`src/rtl/key_debounce_multi.sv`:
```
// key_debounce_multi
// Multi-channel push-button conditioner. Each channel has a 2-flop
// synchroniser, a persistence-count debouncer, and a small FSM. The FSM
// turns the debounced level into one-cycle press, release, long-press and
// auto-repeat pulses. All channels run independently on one clock.
`timescale 1ns/1ps

module key_debounce_multi #(
    parameter int NUM_KEYS        = 4,
    parameter int DEBOUNCE_CYCLES = 15,
    parameter int LONG_CYCLES     = 1000,
    parameter int REPEAT_CYCLES   = 200,
    parameter bit ACTIVE_LOW      = 1'b0
) (
    input  logic                clk,
    input  logic                rst,
    input  logic [NUM_KEYS-1:0] key,
    output logic [NUM_KEYS-1:0] key_level,
    output logic [NUM_KEYS-1:0] press_pulse,
    output logic [NUM_KEYS-1:0] release_pulse,
    output logic [NUM_KEYS-1:0] long_pulse,
    output logic [NUM_KEYS-1:0] repeat_pulse
);

    // Debounce counter must be able to count up to DEBOUNCE_CYCLES-1.
    localparam int DB_W = $clog2(DEBOUNCE_CYCLES + 1);

    // One hold counter serves both the long-press and repeat intervals.
    localparam int HOLD_LR  = (LONG_CYCLES > REPEAT_CYCLES) ? LONG_CYCLES : REPEAT_CYCLES;
    localparam int HOLD_MAX = (HOLD_LR > 1) ? HOLD_LR : 1;
    localparam int HOLD_W   = $clog2(HOLD_MAX + 1);

    localparam logic [DB_W-1:0]   DB_LAST     = DB_W'(DEBOUNCE_CYCLES - 1);
    localparam logic [HOLD_W-1:0] LONG_LAST   = HOLD_W'(LONG_CYCLES - 1);
    localparam logic [HOLD_W-1:0] REPEAT_LAST = HOLD_W'((REPEAT_CYCLES > 0) ? (REPEAT_CYCLES - 1) : 0);

    // Channel FSM encoding.
    localparam logic [1:0] ST_IDLE   = 2'd0;
    localparam logic [1:0] ST_HELD   = 2'd1;
    localparam logic [1:0] ST_REPEAT = 2'd2;

    // Level the raw pin shows when the key is not pressed.
    localparam logic INACTIVE = ACTIVE_LOW;

    logic [NUM_KEYS-1:0] sync_a;
    logic [NUM_KEYS-1:0] sync_b;
    logic [NUM_KEYS-1:0] pressed;

    // Two-flop synchroniser; reset to the idle pin level so that a reset
    // never looks like a key event.
    always_ff @(posedge clk or posedge rst) begin
        if (rst) begin
            sync_a <= {NUM_KEYS{INACTIVE}};
            sync_b <= {NUM_KEYS{INACTIVE}};
        end else begin
            sync_a <= key;
            sync_b <= sync_a;
        end
    end

    // Normalise polarity so that 1 always means "pressed" downstream.
    assign pressed = sync_b ^ {NUM_KEYS{ACTIVE_LOW}};

    for (genvar ch = 0; ch < NUM_KEYS; ch++) begin : g_chan
        logic [DB_W-1:0]   db_cnt;
        logic              level;
        logic              differs;
        logic              accept;
        logic              accept_press;
        logic              accept_release;
        logic [1:0]        state;
        logic [HOLD_W-1:0] hold_cnt;
        logic              press_r;
        logic              release_r;
        logic              long_r;
        logic              repeat_r;

        assign differs        = pressed[ch] ^ level;
        assign accept         = differs && (db_cnt == DB_LAST);
        assign accept_press   = accept && pressed[ch];
        assign accept_release = accept && !pressed[ch];

        // Debouncer: a new level is accepted only after it has been seen on
        // DEBOUNCE_CYCLES consecutive samples; any return to the current
        // level restarts the count.
        always_ff @(posedge clk or posedge rst) begin
            if (rst) begin
                db_cnt <= '0;
                level  <= 1'b0;
            end else if (!differs) begin
                db_cnt <= '0;
            end else if (db_cnt == DB_LAST) begin
                db_cnt <= '0;
                level  <= pressed[ch];
            end else begin
                db_cnt <= db_cnt + DB_W'(1);
            end
        end

        // Event FSM: press -> long -> repeats, with release overriding any
        // long/repeat pulse that would have landed in the same cycle.
        always_ff @(posedge clk or posedge rst) begin
            if (rst) begin
                state     <= ST_IDLE;
                hold_cnt  <= '0;
                press_r   <= 1'b0;
                release_r <= 1'b0;
                long_r    <= 1'b0;
                repeat_r  <= 1'b0;
            end else begin
                press_r   <= 1'b0;
                release_r <= 1'b0;
                long_r    <= 1'b0;
                repeat_r  <= 1'b0;
                if (accept_release) begin
                    state     <= ST_IDLE;
                    hold_cnt  <= '0;
                    release_r <= 1'b1;
                end else begin
                    case (state)
                        ST_IDLE: begin
                            if (accept_press) begin
                                state    <= ST_HELD;
                                hold_cnt <= '0;
                                press_r  <= 1'b1;
                            end
                        end
                        ST_HELD: begin
                            if (hold_cnt == LONG_LAST) begin
                                state    <= ST_REPEAT;
                                hold_cnt <= '0;
                                long_r   <= 1'b1;
                            end else begin
                                hold_cnt <= hold_cnt + HOLD_W'(1);
                            end
                        end
                        ST_REPEAT: begin
                            // With repeat disabled the channel parks here
                            // silently until release.
                            if (REPEAT_CYCLES > 0) begin
                                if (hold_cnt == REPEAT_LAST) begin
                                    hold_cnt <= '0;
                                    repeat_r <= 1'b1;
                                end else begin
                                    hold_cnt <= hold_cnt + HOLD_W'(1);
                                end
                            end
                        end
                        default: begin
                            state    <= ST_IDLE;
                            hold_cnt <= '0;
                        end
                    endcase
                end
            end
        end

        assign key_level[ch]     = level;
        assign press_pulse[ch]   = press_r;
        assign release_pulse[ch] = release_r;
        assign long_pulse[ch]    = long_r;
        assign repeat_pulse[ch]  = repeat_r;
    end

endmodule

```
`config.mk`:
```
export PLATFORM = asap7
export DESIGN_NAME = key_debounce_multi
export DESIGN_NICKNAME = d
export VERILOG_FILES = /design/src/rtl/key_debounce_multi.sv
export SDC_FILE = /design/constraint.sdc
export NUM_CORES = 1
export LEC_CHECK = 0
export BUFFER_PORTS_ARGS = -buffer_cell BUFx2_ASAP7_75t_R
export CELL_PAD_IN_SITES_DETAIL_PLACEMENT = 1
export CELL_PAD_IN_SITES_GLOBAL_PLACEMENT = 1
export CORE_MARGIN = 2.5
export CORE_UTILIZATION = 25
export CORNER = TC
export CTS_CLUSTER_SIZE = 12
export DETAILED_ROUTE_END_ITERATION = 7
export PLACE_DENSITY_LB_ADDON = 0.25
export SKIP_LAST_GASP = 1
export SYNTH_ARGS = -nofsm -noshare
export SYNTH_HDL_FRONTEND = slang
export SYNTH_SLANG_ARGS = --single-unit
```
`constraint.sdc`:
```
# times in ps, capacitances in fF
create_clock -name clk -period 360 [get_ports clk]
set_clock_uncertainty 15 [all_clocks]
set_input_delay 36 -clock clk [delete_from_list [all_inputs] [get_ports clk]]
set_output_delay 36 -clock clk [all_outputs]
set_load 3 [all_outputs]
```
`asap7_excerpts/config.mk`:
```
# Excerpt of asap7/config.mk
# The design's config.mk overrides what is set with ?=.
export DONT_USE_CELLS          = *x1p*_ASAP7* *xp*_ASAP7*
export DONT_USE_CELLS          += SDF* ICG*
export PLACE_DENSITY ?= 0.60
export MIN_ROUTING_LAYER       ?= M2
export MIN_CLK_ROUTING_LAYER   ?= M4
export MAX_ROUTING_LAYER       ?= M7
```
`asap7_excerpts/tech.lef`:
```
# Excerpt of asap7/lef/asap7_tech_1x_201209.lef
LAYER M1
  TYPE ROUTING ;
  DIRECTION VERTICAL ;
  PITCH 0.036 ;
  WIDTH 0.018 ;
END M1
LAYER M2
  TYPE ROUTING ;
  DIRECTION HORIZONTAL ;
  WIDTH 0.018 ;
  PITCH 0.045 0.036 ;
END M2
LAYER M3
  TYPE ROUTING ;
  DIRECTION VERTICAL ;
  PITCH 0.036 ;
  WIDTH 0.018 ;
END M3
LAYER M4
  TYPE ROUTING ;
  DIRECTION HORIZONTAL ;
  PITCH 0.048 ;
  WIDTH 0.024 ;
END M4
LAYER M5
  TYPE ROUTING ;
  DIRECTION VERTICAL ;
  PITCH 0.048 ;
  WIDTH 0.024 ;
END M5
LAYER M6
  TYPE ROUTING ;
  DIRECTION HORIZONTAL ;
  PITCH 0.064 ;
  WIDTH 0.032 ;
END M6
LAYER M7
  TYPE ROUTING ;
  DIRECTION VERTICAL ;
  PITCH 0.064 ;
  WIDTH 0.032 ;
  TYPE ROUTING ;
  DIRECTION VERTICAL ;
END M7
# Excerpt of asap7/lef/asap7sc7p5t_28_R_1x_220121a.lef
SITE asap7sc7p5t
  CLASS CORE ;
  SIZE 0.054 BY 0.270 ;
END asap7sc7p5t
```
`asap7_excerpts/setRC.tcl`:
```
# Excerpt of asap7/setRC.tcl
# kohm/um and fF/um, for estimates until the routed wires are extracted.
set_layer_rc -layer M2 -resistance 4.62311E-02 -capacitance 1.84542E-01
set_layer_rc -layer M3 -resistance 3.63251E-02 -capacitance 1.53955E-01
set_layer_rc -layer M4 -resistance 2.03083E-02 -capacitance 1.89434E-01
set_layer_rc -layer M5 -resistance 1.93005E-02 -capacitance 1.71593E-01
set_layer_rc -layer M6 -resistance 1.18619E-02 -capacitance 1.76146E-01
set_layer_rc -layer M7 -resistance 1.25311E-02 -capacitance 1.47030E-01
set_wire_rc -signal -resistance 3.23151E-02 -capacitance 1.73323E-01
set_wire_rc -clock -resistance 5.13971E-02 -capacitance 1.44549E-01
```
`asap7_excerpts/cells.lib`:
```
/* Excerpt of the cell library that the flow read, with its values unchanged. It holds, for a
   selection of cell families, the type with the most instances after synthesis (run 1). It also
   covers part of the worst setup path after synthesis (run 1). Some of that path's arcs have their
   delay table, in full. Where several tables fit an arc's edges, the slowest sets its delay; tables
   that set no delay on this path are left out. All files have the units and conditions of the
   first. Everything else is left out. */
/* asap7/lib/NLDM/asap7sc7p5t_INVBUF_RVT_TT_nldm_220122.lib.gz */
library (asap7sc7p5t_INVBUF_RVT_TT_nldm_211120) {
  delay_model : table_lookup;
  capacitive_load_unit (1,ff);
  leakage_power_unit : "1pW";
  time_unit : "1ps";
  voltage_unit : "1V";
  input_threshold_pct_fall : 50;
  input_threshold_pct_rise : 50;
  nom_temperature : 25;
  nom_voltage : 0.7;
  output_threshold_pct_fall : 50;
  output_threshold_pct_rise : 50;
  slew_lower_threshold_pct_fall : 10;
  slew_lower_threshold_pct_rise : 10;
  slew_upper_threshold_pct_fall : 90;
  slew_upper_threshold_pct_rise : 90;
  operating_conditions (PVT_0P7V_25C) {
    process : 1;
    temperature : 25;
    voltage : 0.7;
  }
  lu_table_template (delay_template_7x7_x1) {
    variable_1 : input_net_transition;
    variable_2 : total_output_net_capacitance;
  }
  cell (BUFx3_ASAP7_75t_R) {
    area : 0.08748;
    pin (Y) {
      direction : output;
      function : "A";
      max_capacitance : 92.16;
      timing () {
        related_pin : "A";
        timing_sense : positive_unate;
        timing_type : combinational;
        cell_fall (delay_template_7x7_x1) {
          index_1 ("5, 10, 20, 40, 80, 160, 320");
          index_2 ("1.44, 2.88, 5.76, 11.52, 23.04, 46.08, 92.16");
          values ( \
            "16.6395, 18.8667, 22.6254, 29.2754, 41.9648, 67.0208, 116.975", \
            "18.3329, 20.5664, 24.3236, 30.9962, 43.6936, 68.7655, 118.733", \
            "22.0225, 24.2364, 27.9728, 34.4761, 47.1618, 72.2073, 122.171", \
            "28.2286, 30.5576, 34.4179, 41.1153, 53.6814, 78.6843, 128.637", \
            "36.802, 39.3076, 43.3931, 50.3196, 63.009, 88.0221, 137.98", \
            "48.5232, 51.374, 55.7983, 62.9923, 75.8811, 100.929, 150.946", \
            "64.3952, 67.6884, 72.6856, 80.5673, 93.6845, 118.575, 168.232" \
          );
        }
      }
    }
    pin (A) {
      direction : input;
      capacitance : 0.62959;
    }
  }
  cell (INVx1_ASAP7_75t_R) {
    area : 0.04374;
    leakage_power () {
      value : 51.1588;
    }
    pin (Y) {
      direction : output;
      function : "!A";
      max_capacitance : 46.08;
    }
    pin (A) {
      direction : input;
      capacitance : 0.619928;
    }
  }
}
/* asap7/lib/NLDM/asap7sc7p5t_SEQ_RVT_TT_nldm_220123.lib */
library (asap7sc7p5t_SEQ_RVT_TT_nldm_220123) {
  lu_table_template (delay_template_7x7) {
    variable_1 : input_net_transition;
    variable_2 : total_output_net_capacitance;
  }
  cell (DFFASRHQNx1_ASAP7_75t_R) {
    area : 0.37908;
    leakage_power () {
      value : 288.555;
    }
    pin (QN) {
      direction : output;
      function : "IQN";
      max_capacitance : 46.08;
      timing () {
        related_pin : "CLK";
        timing_sense : non_unate;
        timing_type : rising_edge;
        cell_fall (delay_template_7x7) {
          index_1 ("5, 10, 20, 40, 80, 160, 320");
          index_2 ("0.72, 1.44, 2.88, 5.76, 11.52, 23.04, 46.08");
          values ( \
            "52.3163, 58.133, 67.2161, 80.6453, 102.26, 141.037, 216.121", \
            "54.0278, 59.8579, 68.9454, 82.3745, 103.994, 142.767, 217.848", \
            "57.3852, 63.2169, 72.3062, 85.7377, 107.359, 146.133, 221.215", \
            "63.0432, 68.8819, 77.9739, 91.4094, 113.046, 151.79, 226.828", \
            "71.2421, 77.1001, 86.1947, 99.6339, 121.274, 160.028, 235.072", \
            "82.509, 88.3227, 97.4044, 110.844, 132.466, 171.227, 246.26", \
            "97.6352, 103.419, 112.47, 125.896, 147.549, 186.348, 261.403" \
          );
        }
      }
    }
    pin (CLK) {
      direction : input;
      capacitance : 0.462899;
    }
    pin (D) {
      direction : input;
      capacitance : 0.561679;
    }
    pin (RESETN) {
      direction : input;
      capacitance : 0.73979;
    }
    pin (SETN) {
      direction : input;
      capacitance : 1.07945;
    }
    ff (IQN,IQNN) {
      clear : "!SETN";
      clocked_on : "CLK";
      next_state : "!D";
      preset : "!RESETN";
    }
  }
}
/* asap7/lib/NLDM/asap7sc7p5t_SIMPLE_RVT_TT_nldm_211120.lib.gz */
library (asap7sc7p5t_SIMPLE_RVT_TT_nldm_211120) {
  lu_table_template (delay_template_7x7_x1) {
    variable_1 : input_net_transition;
    variable_2 : total_output_net_capacitance;
  }
  cell (AND3x1_ASAP7_75t_R) {
    area : 0.08748;
    leakage_power () {
      value : 100.76;
    }
    pin (Y) {
      direction : output;
      function : "(A * B * C)";
      max_capacitance : 46.08;
    }
    pin (A) {
      direction : input;
      capacitance : 0.589755;
    }
    pin (B) {
      direction : input;
      capacitance : 0.553015;
    }
    pin (C) {
      direction : input;
      capacitance : 0.55229;
    }
  }
  cell (OR3x1_ASAP7_75t_R) {
    area : 0.08748;
    leakage_power () {
      value : 98.7865;
    }
    pin (Y) {
      direction : output;
      function : "(A) + (B) + (C)";
      max_capacitance : 46.08;
    }
    pin (A) {
      direction : input;
      capacitance : 0.591509;
    }
    pin (B) {
      direction : input;
      capacitance : 0.553062;
    }
    pin (C) {
      direction : input;
      capacitance : 0.553348;
    }
  }
  cell (XNOR2x1_ASAP7_75t_R) {
    area : 0.17496;
    pin (Y) {
      direction : output;
      function : "(A * B) + (!A * !B)";
      max_capacitance : 46.08;
      timing () {
        related_pin : "A";
        timing_sense : positive_unate;
        timing_type : combinational;
        when : "B";
        cell_fall (delay_template_7x7_x1) {
          index_1 ("5, 10, 20, 40, 80, 160, 320");
          index_2 ("0.72, 1.44, 2.88, 5.76, 11.52, 23.04, 46.08");
          values ( \
            "17.6996, 19.9394, 24.0637, 32.0966, 48.2442, 80.7502, 145.909", \
            "19.3918, 21.6212, 25.8281, 33.9543, 50.0417, 82.5506, 147.715", \
            "22.6639, 24.9484, 29.152, 37.3107, 53.5036, 86.0182, 151.183", \
            "27.9816, 30.2574, 34.5572, 42.8573, 59.1928, 91.6525, 156.847", \
            "35.312, 37.8061, 42.2731, 50.5731, 66.8038, 99.382, 164.512", \
            "45.2438, 47.9869, 52.6594, 61.1154, 77.5503, 110.139, 175.076", \
            "58.4098, 61.5383, 66.6368, 75.4158, 91.9182, 124.48, 189.388" \
          );
        }
      }
    }
    pin (A) {
      direction : input;
      capacitance : 1.51956;
    }
    pin (B) {
      direction : input;
      capacitance : 1.51635;
    }
  }
}
```
The excerpt's cells in the synthesized netlist (run 1)
Instances and area
  DFFASRHQNx1: count 92, area of all instances 34.875 um2
  INVx1: count 59, area of all instances 2.581 um2
  AND3x1: count 39, area of all instances 3.412 um2
  OR3x1: count 28, area of all instances 2.449 um2
  BUFx3: count 2, area of all instances 0.175 um2
  XNOR2x1: count 1, area of all instances 0.175 um2
  other types (27): count 245, area of all instances 25.719 um2
  total: count 466, area of all instances 69.386 um2

Slew, load and delay along the worst setup path after synthesis (run 1)
OpenSTA, ideal clock, no wires.
Start of the path
  path type: register to register
  launch clock arrival: 0.0 ps
Arcs
  DFFASRHQNx1: arc CLK to QN, edge in and out rise to fall, slew at the input 0.0 ps, output load 4.48 fF, arc delay 73.0 ps
  XNOR2x1: arc A to Y, edge in and out fall to fall, slew at the input 48.3 ps, output load 0.57 fF, arc delay 29.0 ps
  OR4x1: arc D to Y, edge in and out fall to fall, slew at the input 14.4 ps, output load 4.72 fF, arc delay 56.2 ps
  AND2x4: arc A to Y, edge in and out fall to fall, slew at the input 40.6 ps, output load 6.12 fF, arc delay 35.0 ps
  AO221x1: arc C to Y, edge in and out fall to fall, slew at the input 15.8 ps, output load 0.63 fF, arc delay 31.5 ps
  BUFx3: arc A to Y, edge in and out fall to fall, slew at the input 11.6 ps, output load 5.15 fF, arc delay 24.1 ps
  OA211x2: arc C to Y, edge in and out fall to fall, slew at the input 16.2 ps, output load 0.56 fF, arc delay 38.3 ps
End of the path
  arrival time: 287.2 ps
  required time: 336.5 ps
  setup slack: 49.3 ps

==> summary.md, run 1 <==
| Metric | Value |
|---|---|
| Worst Setup Path Type | `flop to flop` |
| Leakage power total | `~57 nW` |
| Count of pins on the block boundary | `26` |
| Detail-routed net length per standard cell | `roughly 1.8 um` |
| Ant. Diodes | `0` |
| M4 wire length | `59 um` |
| Hold bufs inserted after CTS | `18` |
| Root Buffer Master | `BUFx4_ASAP7_75t_R` |
| Class of the tightest hold or removal check | `input port to asynchronous set/reset pin` |
| Critical Path RT | `between 400 and 500 ps` |
| DR vias | `about 4.5k` |
| Max-Cap Viols | `0` |
| Number of distinct library cell variants in the gate-level netlist after synthesis | `33` |
| Wire length of the first global-routing pass | `~2.1 mm` |
| Die ar. | `between 400 and 500 um2` |
| GPL Wtd Cong | `0.545` |
| Vias per cell | `between 6 and 7` |
| Period minus WS final | `between 300 and 400 ps` |
| Number of standard cells after synthesis | `between 400 and 500` |
| Power per Cell Area | `between 4000 and 5000 nW/um2` |
| Starting density of the core | `about 26%` |
| Area Growth Syn to Fin | `16.0%` |
| Maximum buffer depth of the clock tree | `2` |
| Count of nets left with antenna violations after detail routing | `0` |
| Via count of the first global-routing pass | `between 4k and 5k` |
| Number of buffers inserted by port buffering | `25` |
| Combined area of the multi-input logic cells | `~30 um2` |
| Design area | `a little over 80 um2` |
| Total area of sequential cells | `between 30 and 40 um2` |
| Register bit count reported by yosys | `slightly above 90` |
| Unrepaired setup endpoints after global routing | `no` |
| DRC violation count after routing | `0` |
| Final setup slack of the worst path | `~26 ps` |
| Period Utilization, post-route | `92.7%` |
| Core Footprint | `roughly 270 um2` |
| Nets | `about 600` |
| Detailed Routing Iterations Pass 1 | `2` |
| Outcome | `complete, no violations` |
| Element type at the critical path end | `flop` |
| Clk slew on worst S/H paths | `30 ps` |
| Actual slew at the worst max-slew pin | `approximately 120 ps` |
| Worst-case setup slack after placement | `33.6 ps` |
| Number of H-tree levels | `3` |
| Summed negative setup slack over all endpoints | `0 ps` |
| Highest net fanout along the worst path | `10` |
| Number of rows in the core area | `60` |
| GR Util All Layers | `under 10%` |
| Clock tree from TritonCTS | `built` |
| Die width | `21.7 um` |
| Worst VDD drop | `between 2000 and 2500 uV` |
| Setup-failing EPs final | `0` |
| Number of gates resized after cts | `0` |
| Number of filler cells placed in the layout | `between 1k and 1.5k` |
| Number of slew-limit violations in the final report | `0` |
| Pin count of the biggest net entering global routing | `40` |
| Total length of routed M3 wires | `~630 um` |
| Synthesized area per cell | `around 0.15 um2` |
| Netlist Area Pre-Place | `a little under 70 um2` |
| Post-CTS Setup Repair Bufs | `0` |
| Total CTS buffers | `9` |
| Ratio of cells with drive above 1 in the final layout | `a little over a quarter` |
| Global route total overflow | `0` |
| Post-Place Cell Area | `77.6 um2` |
| Hold violation total from the final report | `0` |
| Detailed placer's ending HPWL | `just over 900 um` |
| Routed length on M2 | `~540 um` |
| YS warnings | `1` |
| Drt initial violations | `around 110` |
| Worst rel slew slack | `between 60 and 70%` |
| Worst-skew pair later-pin latency | `between 60 and 70 ps` |
| Upper clock frequency limit | `~3 GHz` |
| Startpoint Class | `flop` |
| Data arrival time at the worst-slack endpoint | `381 ps` |
| CTS Sinks | `92` |
| Sequential-to-total area share from yosys stat | `between 50% and 60%` |
| Die height | `21.7 um` |
| DRT Wirelength | `about 1.3 mm` |
## per-stage QoR
stage | utilization (%) | std cells | hold slack [ps] | power, mW
floorplan | - | 557 | 10.6 | 0.218
global placement | 28.9 | 683 | 26.6 | 0.224
detailed placement | 28.9 | 683 | 26.6 | 0.225
CTS | 30.0 | 717 | 5.68 | 0.401
global route | 30.0 | 717 | 5.43 | 0.413
finish | 30.0 | 717 | 7.42 | 0.393
## cells in the mapped netlist (all sizes together)
cell type,number,area [um2]
NAND2,24,2.10
AO31,1,0.233
OR4,14,1.43
AOI21,4,0.467
OA211,15,1.75
OR5,11,1.30
AND2,22,2.04
NAND3,1,0.160
XOR2,17,2.73
AO221,3,0.437
BUF,28,2.07
AOI211,1,0.175
OR3,29,2.55
AND3,39,3.41
AND4,14,1.46
OAI21,21,2.45
TIEHI,1,0.0437
OA21,14,1.43
NOR2,10,0.875
NOR3,4,0.642
OR2,15,1.31
XNOR2,6,0.977
AND5,2,0.233
AO21,18,1.57
DFFASRHQN,92,34.9
INV,60,2.67
## sequential cells by signal (all words and copies together), names as in the netlist
signal / count
g_chan.hold_cnt: 40
g_chan.db_cnt: 16
g_chan.state: 8
g_chan.level: 4
g_chan.long_r: 4
g_chan.press_r: 4
g_chan.release_r: 4
g_chan.repeat_r: 4
pressed: 4
sync_a: 4
## path summary, 6_finish.rpt
path | start | to | slack (ps) | cells after the start
worst min register to register | sync_a[3] | pressed[3] | 30 | 1
worst min-delay path | rst | sync_a[1] | 7 | 4
worst max register to register | g_chan[1].db_cnt[1] | g_chan[1].hold_cnt[8] | 26 | 5
max in group asynchronous | rst | g_chan[3].hold_cnt[6] | 229 | 5
worst max-delay path | g_chan[1].db_cnt[1] | g_chan[1].hold_cnt[8] | 26 | 5
min in group clk | key[1] | sync_a[1] | 17 | 5
## cells by family after synthesis
kind of cell / Yosys count / synth area share, %
buffers and inverters: 88 / 6.83
AND/OR/NAND/NOR: 185 / 25.2
AO/OA/AOI/OAI: 77 / 12.3
flip-flops: 92 / 50.3
XOR/XNOR: 23 / 5.34
other: 1 / 0.0630
## cell usage in the layout (no fill, tap or decap), types with 15 or more instances in the layout
| cell type | instances |
|---|---|
| DFFASRHQNx1_ASAP7_75t_R | 92 |
| OR3x1_ASAP7_75t_R | 28 |
| OAI21x1_ASAP7_75t_R | 21 |
| BUFx2_ASAP7_75t_R | 44 |
| TIEHIx1_ASAP7_75t_R | 92 |
| NAND2x1_ASAP7_75t_R | 24 |
| INVx1_ASAP7_75t_R | 58 |
| AND3x1_ASAP7_75t_R | 39 |
| OR2x2_ASAP7_75t_R | 15 |
| AO21x1_ASAP7_75t_R | 18 |
| AND2x2_ASAP7_75t_R | 20 |
| OA211x2_ASAP7_75t_R | 15 |
| XOR2x2_ASAP7_75t_R | 17 |
## cell type report
| cell class | instances | share of cell area, % |
|---|---|---|
| flip-flops and latches | 92 | 43.3 |
| multi-input cells | 285 | 36.9 |
| repair buffers | 52 | 5.02 |
| tie cells | 92 | 5.00 |
| well taps | 120 | 4.35 |
| inverters | 60 | 3.35 |
| clock buffers | 11 | 1.45 |
| clock inverters | 5 | 0.544 |
## layer usage
layer / vias to the layer above / part of all wire (%) / global-route usage (%)
M4: 22 / 4.7 / 1.11
M7: - / 0 / 0
M5: 0 / 2.4 / 1.03
M3: 116 / 50 / 6.85
M2: 2614 / 43 / 7.71
M6: 0 / 0 / 0
M1: 1739 / - / -
## where the power goes
| part | leakage [nW] | switching, mW | internal [mW] |
|---|---|---|---|
| Clock | 1.89 | 0.107 | 0.0641 |
| Sequential | 13.4 | 0.00620 | 0.180 |
| Combinational | 41.3 | 0.0210 | 0.0147 |
## critical path: stages, from the launching register on
cell and delay, ps:
DFFASRHQNx1_ASAP7_75t_R 77, OR2x2_ASAP7_75t_R 34, OR5x1_ASAP7_75t_R 67, AND2x2_ASAP7_75t_R 32
AO221x1_ASAP7_75t_R 50, OA211x2_ASAP7_75t_R 52
No activity file was read; power rests on OpenSTA's default activity.
==> run 2: changes to the inputs <==
Settings changed: CELL_PAD_IN_SITES_DETAIL_PLACEMENT 1 to 2, CELL_PAD_IN_SITES_GLOBAL_PLACEMENT 1 to 2, TNS_END_PERCENT set to 100.
==> run 2 against run 1 <==
Effect of this change: setup slack improved by 3.0 ps; die area did not move; sequential cell count unchanged; clock power hardly changed; first-iteration DRC count grew 29%; combinational power up 2%; critical path depth is the same; non-clock buffer count is 3 higher; critical path type unchanged; largest power group unchanged; highest routed layer unchanged.
==> summary.md, run 2 (synthesized netlist as in run 1, its figures left out) <==
| Metric | Value |
|---|---|
| Die ar. | `469 um2` |
| Upper clock frequency limit | `slightly above 3 GHz` |
| Root Buffer Master | `BUFx4_ASAP7_75t_R` |
| Count of nets left with antenna violations after detail routing | `0` |
| Critical Path RT | `around 410 ps` |
| DR vias | `~4.5k` |
| Number of rows in the core area | `60` |
| Number of H-tree levels | `3` |
| Max reg flops | `40` |
| Source of the critical timing path | `g_chan[0].db_cnt[1]` |
| Wire length of the first global-routing pass | `2.19 mm` |
| Worst VDD drop | `about 1900 uV` |
| Number of buffers inserted by port buffering | `25` |
| Count of pins on the block boundary | `26` |
| Global route total overflow | `0` |
| DRT Wirelength | `around 1.3 mm` |
| Post-CTS Setup Repair Bufs | `0` |
| Die width | `21.7 um` |
| Power per Cell Area | `around 5000 nW/um2` |
| Area Growth Syn to Fin | `16.3%` |
| Drt initial violations | `145` |
| Registers with the most flip-flops | `g_chan.hold_cnt: 40 flops, g_chan.db_cnt: 16 flops, g_chan.state: 8 flops` |
| Hold violation total from the final report | `0` |
| Worst-skew pair later-pin latency | `around 67 ps` |
| Ant. Diodes | `0` |
| Number of slew-limit violations in the final report | `0` |
| Most frequent cells in the layout | `92 x DFFASRHQNx1_ASAP7_75t_R, 92 x TIEHIx1_ASAP7_75t_R, 58 x INVx1_ASAP7_75t_R` |
| GPL Wtd Cong | `0.540` |
| Period minus WS final | `331 ps` |
| Maximum buffer depth of the clock tree | `2` |
| Sequential fraction of design power | `47.0%` |
| Switching component of the power | `roughly 0.13 mW` |
| Max-Cap Viols | `0` |
| Biggest register | `g_chan.hold_cnt` |
| Unrepaired setup endpoints after global routing | `no` |
| Relative contribution of the clock network to total power | `43.8%` |
| Final setup slack of the worst path | `29.4 ps` |
| Die height | `around 22 um` |
| Vias per cell | `approximately 6.3` |
| Final non-filler cell total | `roughly 700` |
| Summed negative setup slack over all endpoints | `0 ps` |
| Data arrival time at the worst-slack endpoint | `~380 ps` |
| Leakage power total | `57.1 nW` |
| Period Utilization, post-route | `between 90% and 100%` |
| Worst-case setup slack after placement | `roughly 33 ps` |
| Clk slew on worst S/H paths | `~27 ps` |
| Core Footprint | `approximately 270 um2` |
| Detailed placer's ending HPWL | `just under 1 mm` |
| Setup-failing EPs final | `0` |
| CTS Sinks | `~90` |
| Number of gates resized after cts | `0` |
| Worst hold slack after final layout | `11.7 ps` |
| Pin count of the biggest net entering global routing | `47` |
| Highest net fanout along the worst path | `10` |
| Worst rel slew slack | `53.3%` |
| Detail-routed net length per standard cell | `approximately 1.8 um` |
| Internal power summed over all cells | `0.270 mW` |
| Net Sw Frac | `31.7%` |
| Beginning of the worst register-to-register path | `g_chan[0].db_cnt[1]` |
| Via count of the first global-routing pass | `roughly 4.5k` |
| Ratio of cells with drive above 1 in the final layout | `27.5%` |
| Clock tree from TritonCTS | `built` |
| Outcome | `complete, no violations` |
| Starting density of the core | `25.8%` |
| Nets | `roughly 600` |
| Dpl cells | `a little under 700` |
| Power share of the combinational group | `slightly above 9%` |
| Class of the tightest hold or removal check | `input port to asynchronous set/reset pin` |
| Actual slew at the worst max-slew pin | `149 ps` |
| Element type at the critical path end | `flop` |
| GR Util All Layers | `between 3 and 4%` |
| Detailed Routing Iterations Pass 1 | `3` |
| Startpoint Class | `flop` |
| DRC violation count after routing | `0` |
| Worst Setup Path Type | `flop to flop` |
| Total CTS buffers | `9` |
[run 2: metrics by stage]
step / util [%] / power, mW / area, um2
after CTS: 30.1 / 0.403 / 80.7
after detailed placement: 29.0 / 0.225 / 77.8
after global routing: 30.1 / 0.413 / 80.7
after global placement: 29.0 / 0.225 / 77.8
final: 30.1 / 0.396 / 80.7
after floorplan: - / 0.218 / 73.4
[run 2: critical path: stages (launching register included)]
cell and delay [ps]:
DFFASRHQNx1_ASAP7_75t_R 77, OR2x2_ASAP7_75t_R 33, OR5x1_ASAP7_75t_R 60, AND3x1_ASAP7_75t_R 29, AO221x1_ASAP7_75t_R 54, OA211x2_ASAP7_75t_R 54
[run 2: per-layer routing]
metal	up-vias	routed length, um	global-route usage [%]
M1	1743	-	-
M2	2645	559	7.68
M3	99	681	7.44
M4	20	70	1.52
M5	0	15	0.621
M6	0	0	0
M7	-	0	0
[run 2: worst paths after layout]
path                       slack [ps]                    end  cells past startpoint
max                                29  g_chan[0].hold_cnt[6]                      5
min                                12              sync_a[0]                      4
max reg2reg                        29  g_chan[0].hold_cnt[6]                      5
min reg2reg                        31             pressed[0]                      1
max in group asynchronous         221  g_chan[1].hold_cnt[6]                      5
min in group clk                   19              sync_a[1]                      5
[run 2: power groups by stage]
stage | Sequential (mW) | Clock, mW | Combinational, mW
floorplan | 0.192 | 0 | 0.0263
global placement | 0.192 | 0 | 0.0329
detailed placement | 0.192 | 0 | 0.0333
CTS | 0.186 | 0.180 | 0.0366
global route | 0.186 | 0.187 | 0.0392
finish | 0.186 | 0.173 | 0.0364
[run 2: layout make-up]
| cell class | count | area, um2 |
|---|---|---|
| fill | 1423 | 188 |
| sequential | 92 | 34.9 |
| multi-input combinational | 285 | 29.7 |
| timing repair buffer | 55 | 4.30 |
| tie | 92 | 4.02 |
| tap | 120 | 3.50 |
| inverter | 60 | 2.70 |
| clock buffer | 14 | 1.52 |
| clock inverter | 1 | 0.0729 |
[run 2: timing repair]
| item | CTS | global route |
|---|---|---|
| endpoints found under the hold margin | 48 | 0 |
| hold buffers | 18 | 0 |
| setup endpoints to repair | 0 | 0 |
==> run 3: changes to the inputs <==
Settings changed: CELL_PAD_IN_SITES_DETAIL_PLACEMENT 2 to 1, CELL_PAD_IN_SITES_GLOBAL_PLACEMENT 2 to 1, CORE_UTILIZATION 25 to 30, PLACE_DENSITY set to 0.54, PLACE_DENSITY_LB_ADDON 0.25 to not set.
==> run 3 against run 2 <==
Effect of this change: critical path depth is the same; combinational power is essentially flat; sequential cell count is the same; via count shrank 1.3%; count of clock-buffer cells in the layout is the same; setup slack lost 5.1 ps; routed wire length shrank 5.0%; die area shrank 13%; non-clock buffer count shrank 1; core utilization grew 5.7 points; sequential share of layout area grew 0.24 points; global-route usage grew 0.25 points; critical path type unchanged; critical endpoint is now g_chan[1].hold_cnt[4]; largest cell class unchanged; highest routed layer unchanged.
==> summary.md, run 3 (synthesized netlist as in run 1, its figures left out) <==
| Metric | Value |
|---|---|
| DRT Wirelength | `1.26 mm` |
| Die ar. | `408 um2` |
| Total length of routed M3 wires | `roughly 630 um` |
| Period minus WS final | `between 300 and 400 ps` |
| Element type at the critical path end | `flop` |
| Power per Cell Area | `4920 nW/um2` |
| DR vias | `4447` |
| Number of gates resized after cts | `0` |
| Ratio of cells with drive above 1 in the final layout | `27.4%` |
| Maximum buffer depth of the clock tree | `2` |
| Detailed placer's ending HPWL | `slightly above 900 um` |
| Hold bufs inserted after CTS | `16` |
| Internal power summed over all cells | `between 0.2 and 0.3 mW` |
| Clk slew on worst S/H paths | `27 ps` |
| Worst Setup Path Type | `flop to flop` |
| Starting density of the core | `~30%` |
| Detail-routed net length per standard cell | `between 1.5 and 2 um` |
| Nets | `600` |
| Data arrival time at the worst-slack endpoint | `between 300 and 400 ps` |
| Worst-case reg-to-reg path depth | `5` |
| Drt initial violations | `about 160` |
| Clock tree from TritonCTS | `built` |
| Power share of the combinational group | `9.1%` |
| GR Util All Layers | `roughly 3.8%` |
| Beginning of the worst register-to-register path | `g_chan[1].db_cnt[1]` |
| Max reg flops | `40` |
| Ant. Diodes | `0` |
| Biggest register | `g_chan.hold_cnt` |
| Hold violation total from the final report | `0` |
| Vias per cell | `6.28` |
| Sequential fraction of design power | `between 40% and 50%` |
| Outcome | `complete, no violations` |
| Startpoint Class | `flop` |
| Pin count of the biggest net entering global routing | `40` |
| Upper clock frequency limit | `roughly 3 GHz` |
| Area Growth Syn to Fin | `15.7%` |
| Wire length of the first global-routing pass | `a little over 2 mm` |
| Summed negative setup slack over all endpoints | `0 ps` |
| Number of H-tree levels | `3` |
| Actual slew at the worst max-slew pin | `130 ps` |
| Total CTS buffers | `9` |
| Leakage power total | `around 57 nW` |
| Number of buffers inserted by port buffering | `25` |
| Dpl cells | `approximately 680` |
| Highest net fanout along the worst path | `10` |
| Period Utilization, post-route | `between 90% and 100%` |
| Worst-skew pair later-pin latency | `about 66 ps` |
| Count of nets left with antenna violations after detail routing | `0` |
| Most frequent cells in the layout | `92 x DFFASRHQNx1_ASAP7_75t_R, 92 x TIEHIx1_ASAP7_75t_R, 58 x INVx1_ASAP7_75t_R` |
| Worst rel slew slack | `59.5%` |
| Switching component of the power | `around 0.13 mW` |
| Root Buffer Master | `BUFx4_ASAP7_75t_R` |
| Relative contribution of the clock network to total power | `43.8%` |
| Count of pins on the block boundary | `26` |
| GPL Wtd Cong | `0.519` |
| Via count of the first global-routing pass | `4310` |
| Registers with the most flip-flops | `g_chan.hold_cnt: 40 flops, g_chan.db_cnt: 16 flops, g_chan.state: 8 flops` |
| Global route total overflow | `0` |
| Die height | `roughly 20 um` |
| M4 wire length | `66 um` |
| Final non-filler cell total | `approximately 710` |
| Number of rows in the core area | `between 50 and 60` |
| Core Footprint | `225 um2` |
| CTS Sinks | `between 90 and 100` |
| Critical Path RT | `between 400 and 500 ps` |
| Setup-failing EPs final | `0` |
| Max-Cap Viols | `0` |
| Detailed Routing Iterations Pass 1 | `4` |
| Worst VDD drop | `approximately 1300 uV` |
| Die width | `between 20 and 25 um` |
| Post-CTS Setup Repair Bufs | `0` |
| Endpoint of the lowest-slack register-to-register path | `g_chan[1].hold_cnt[4]` |
| Unrepaired setup endpoints after global routing | `no` |
| Reg2reg setup slack | `24 ps` |
| Net Sw Frac | `between 30% and 40%` |
| Routed length on M2 | `approximately 530 um` |
| Class of the tightest hold or removal check | `input port to asynchronous set/reset pin` |
| Number of filler cells placed in the layout | `1303` |
| DRC violation count after routing | `0` |
| Number of slew-limit violations in the final report | `0` |
## run 3: worst max-delay path by stage
stage | cells after the start | slack [ps] | end | from
final | 5 | 24 | g_chan[1].hold_cnt[4] | g_chan[1].db_cnt[1]
after global routing | 5 | 19 | g_chan[1].hold_cnt[5] | g_chan[1].db_cnt[1]
after CTS | 5 | 26 | g_chan[1].hold_cnt[5] | g_chan[1].db_cnt[1]
after detailed placement | 5 | 31 | g_chan[1].hold_cnt[5] | g_chan[1].db_cnt[1]
after global placement | 5 | 37 | g_chan[1].hold_cnt[4] | g_chan[1].db_cnt[1]
after floorplan | 6 | 49 | g_chan[0].hold_cnt[6] | g_chan[0].level
## run 3: power groups by stage
stage / combinational (mW) / sequential (mW) / clock [mW]
after global placement: 0.0326 / 0.192 / 0
final: 0.0361 / 0.186 / 0.173
after CTS: 0.0358 / 0.186 / 0.180
after detailed placement: 0.0329 / 0.192 / 0
after global routing: 0.0387 / 0.186 / 0.188
after floorplan: 0.0263 / 0.192 / 0
## run 3: cell type report
| type | instances | area [um2] | share of cell area, % |
|---|---|---|---|
| repair buffers | 54 | 4.16 | 5.18 |
| inverters | 60 | 2.70 | 3.36 |
| multi-input cells | 285 | 29.7 | 37.0 |
| flip-flops and latches | 92 | 34.9 | 43.4 |
| clock buffers | 14 | 1.52 | 1.89 |
| clock inverters | 1 | 0.0729 | 0.0908 |
| tie cells | 92 | 4.02 | 5.01 |
| well taps | 110 | 3.21 | 4.00 |
## run 3: critical path, stage by stage, from the launching register on
cell	delay, ps
DFFASRHQNx1_ASAP7_75t_R	77
OR2x2_ASAP7_75t_R	33
OR5x1_ASAP7_75t_R	68
AND2x2_ASAP7_75t_R	32
AO221x1_ASAP7_75t_R	50
OA211x2_ASAP7_75t_R	52
## run 3: through the flow
step           instance area (um2)  power [mW]  hold slack, ps  setup WS [ps]  util, %
3_3_place_gp                  77.4       0.225            26.5           36.8     34.5
2_1_floorplan                 73.4       0.218            10.6           49.3        -
3_5_place_dp                  77.4       0.225            26.7           31.0     34.5
4_1_cts                       80.1       0.402           0.112           26.3     35.7
5_1_grt                       80.3       0.413            8.00           19.1     35.8
6_report                      80.3       0.395            7.61           24.3     35.8
## run 3: layer usage
layer | vias up | track usage, % | part of all wire (%)
M6 | 0 | 0 | 0
M3 | 128 | 7.68 | 50
M4 | 24 | 1.06 | 5.2
M1 | 1742 | - | -
M5 | 0 | 1.17 | 2.1
M7 | - | 0 | 0
M2 | 2553 | 8.60 | 42
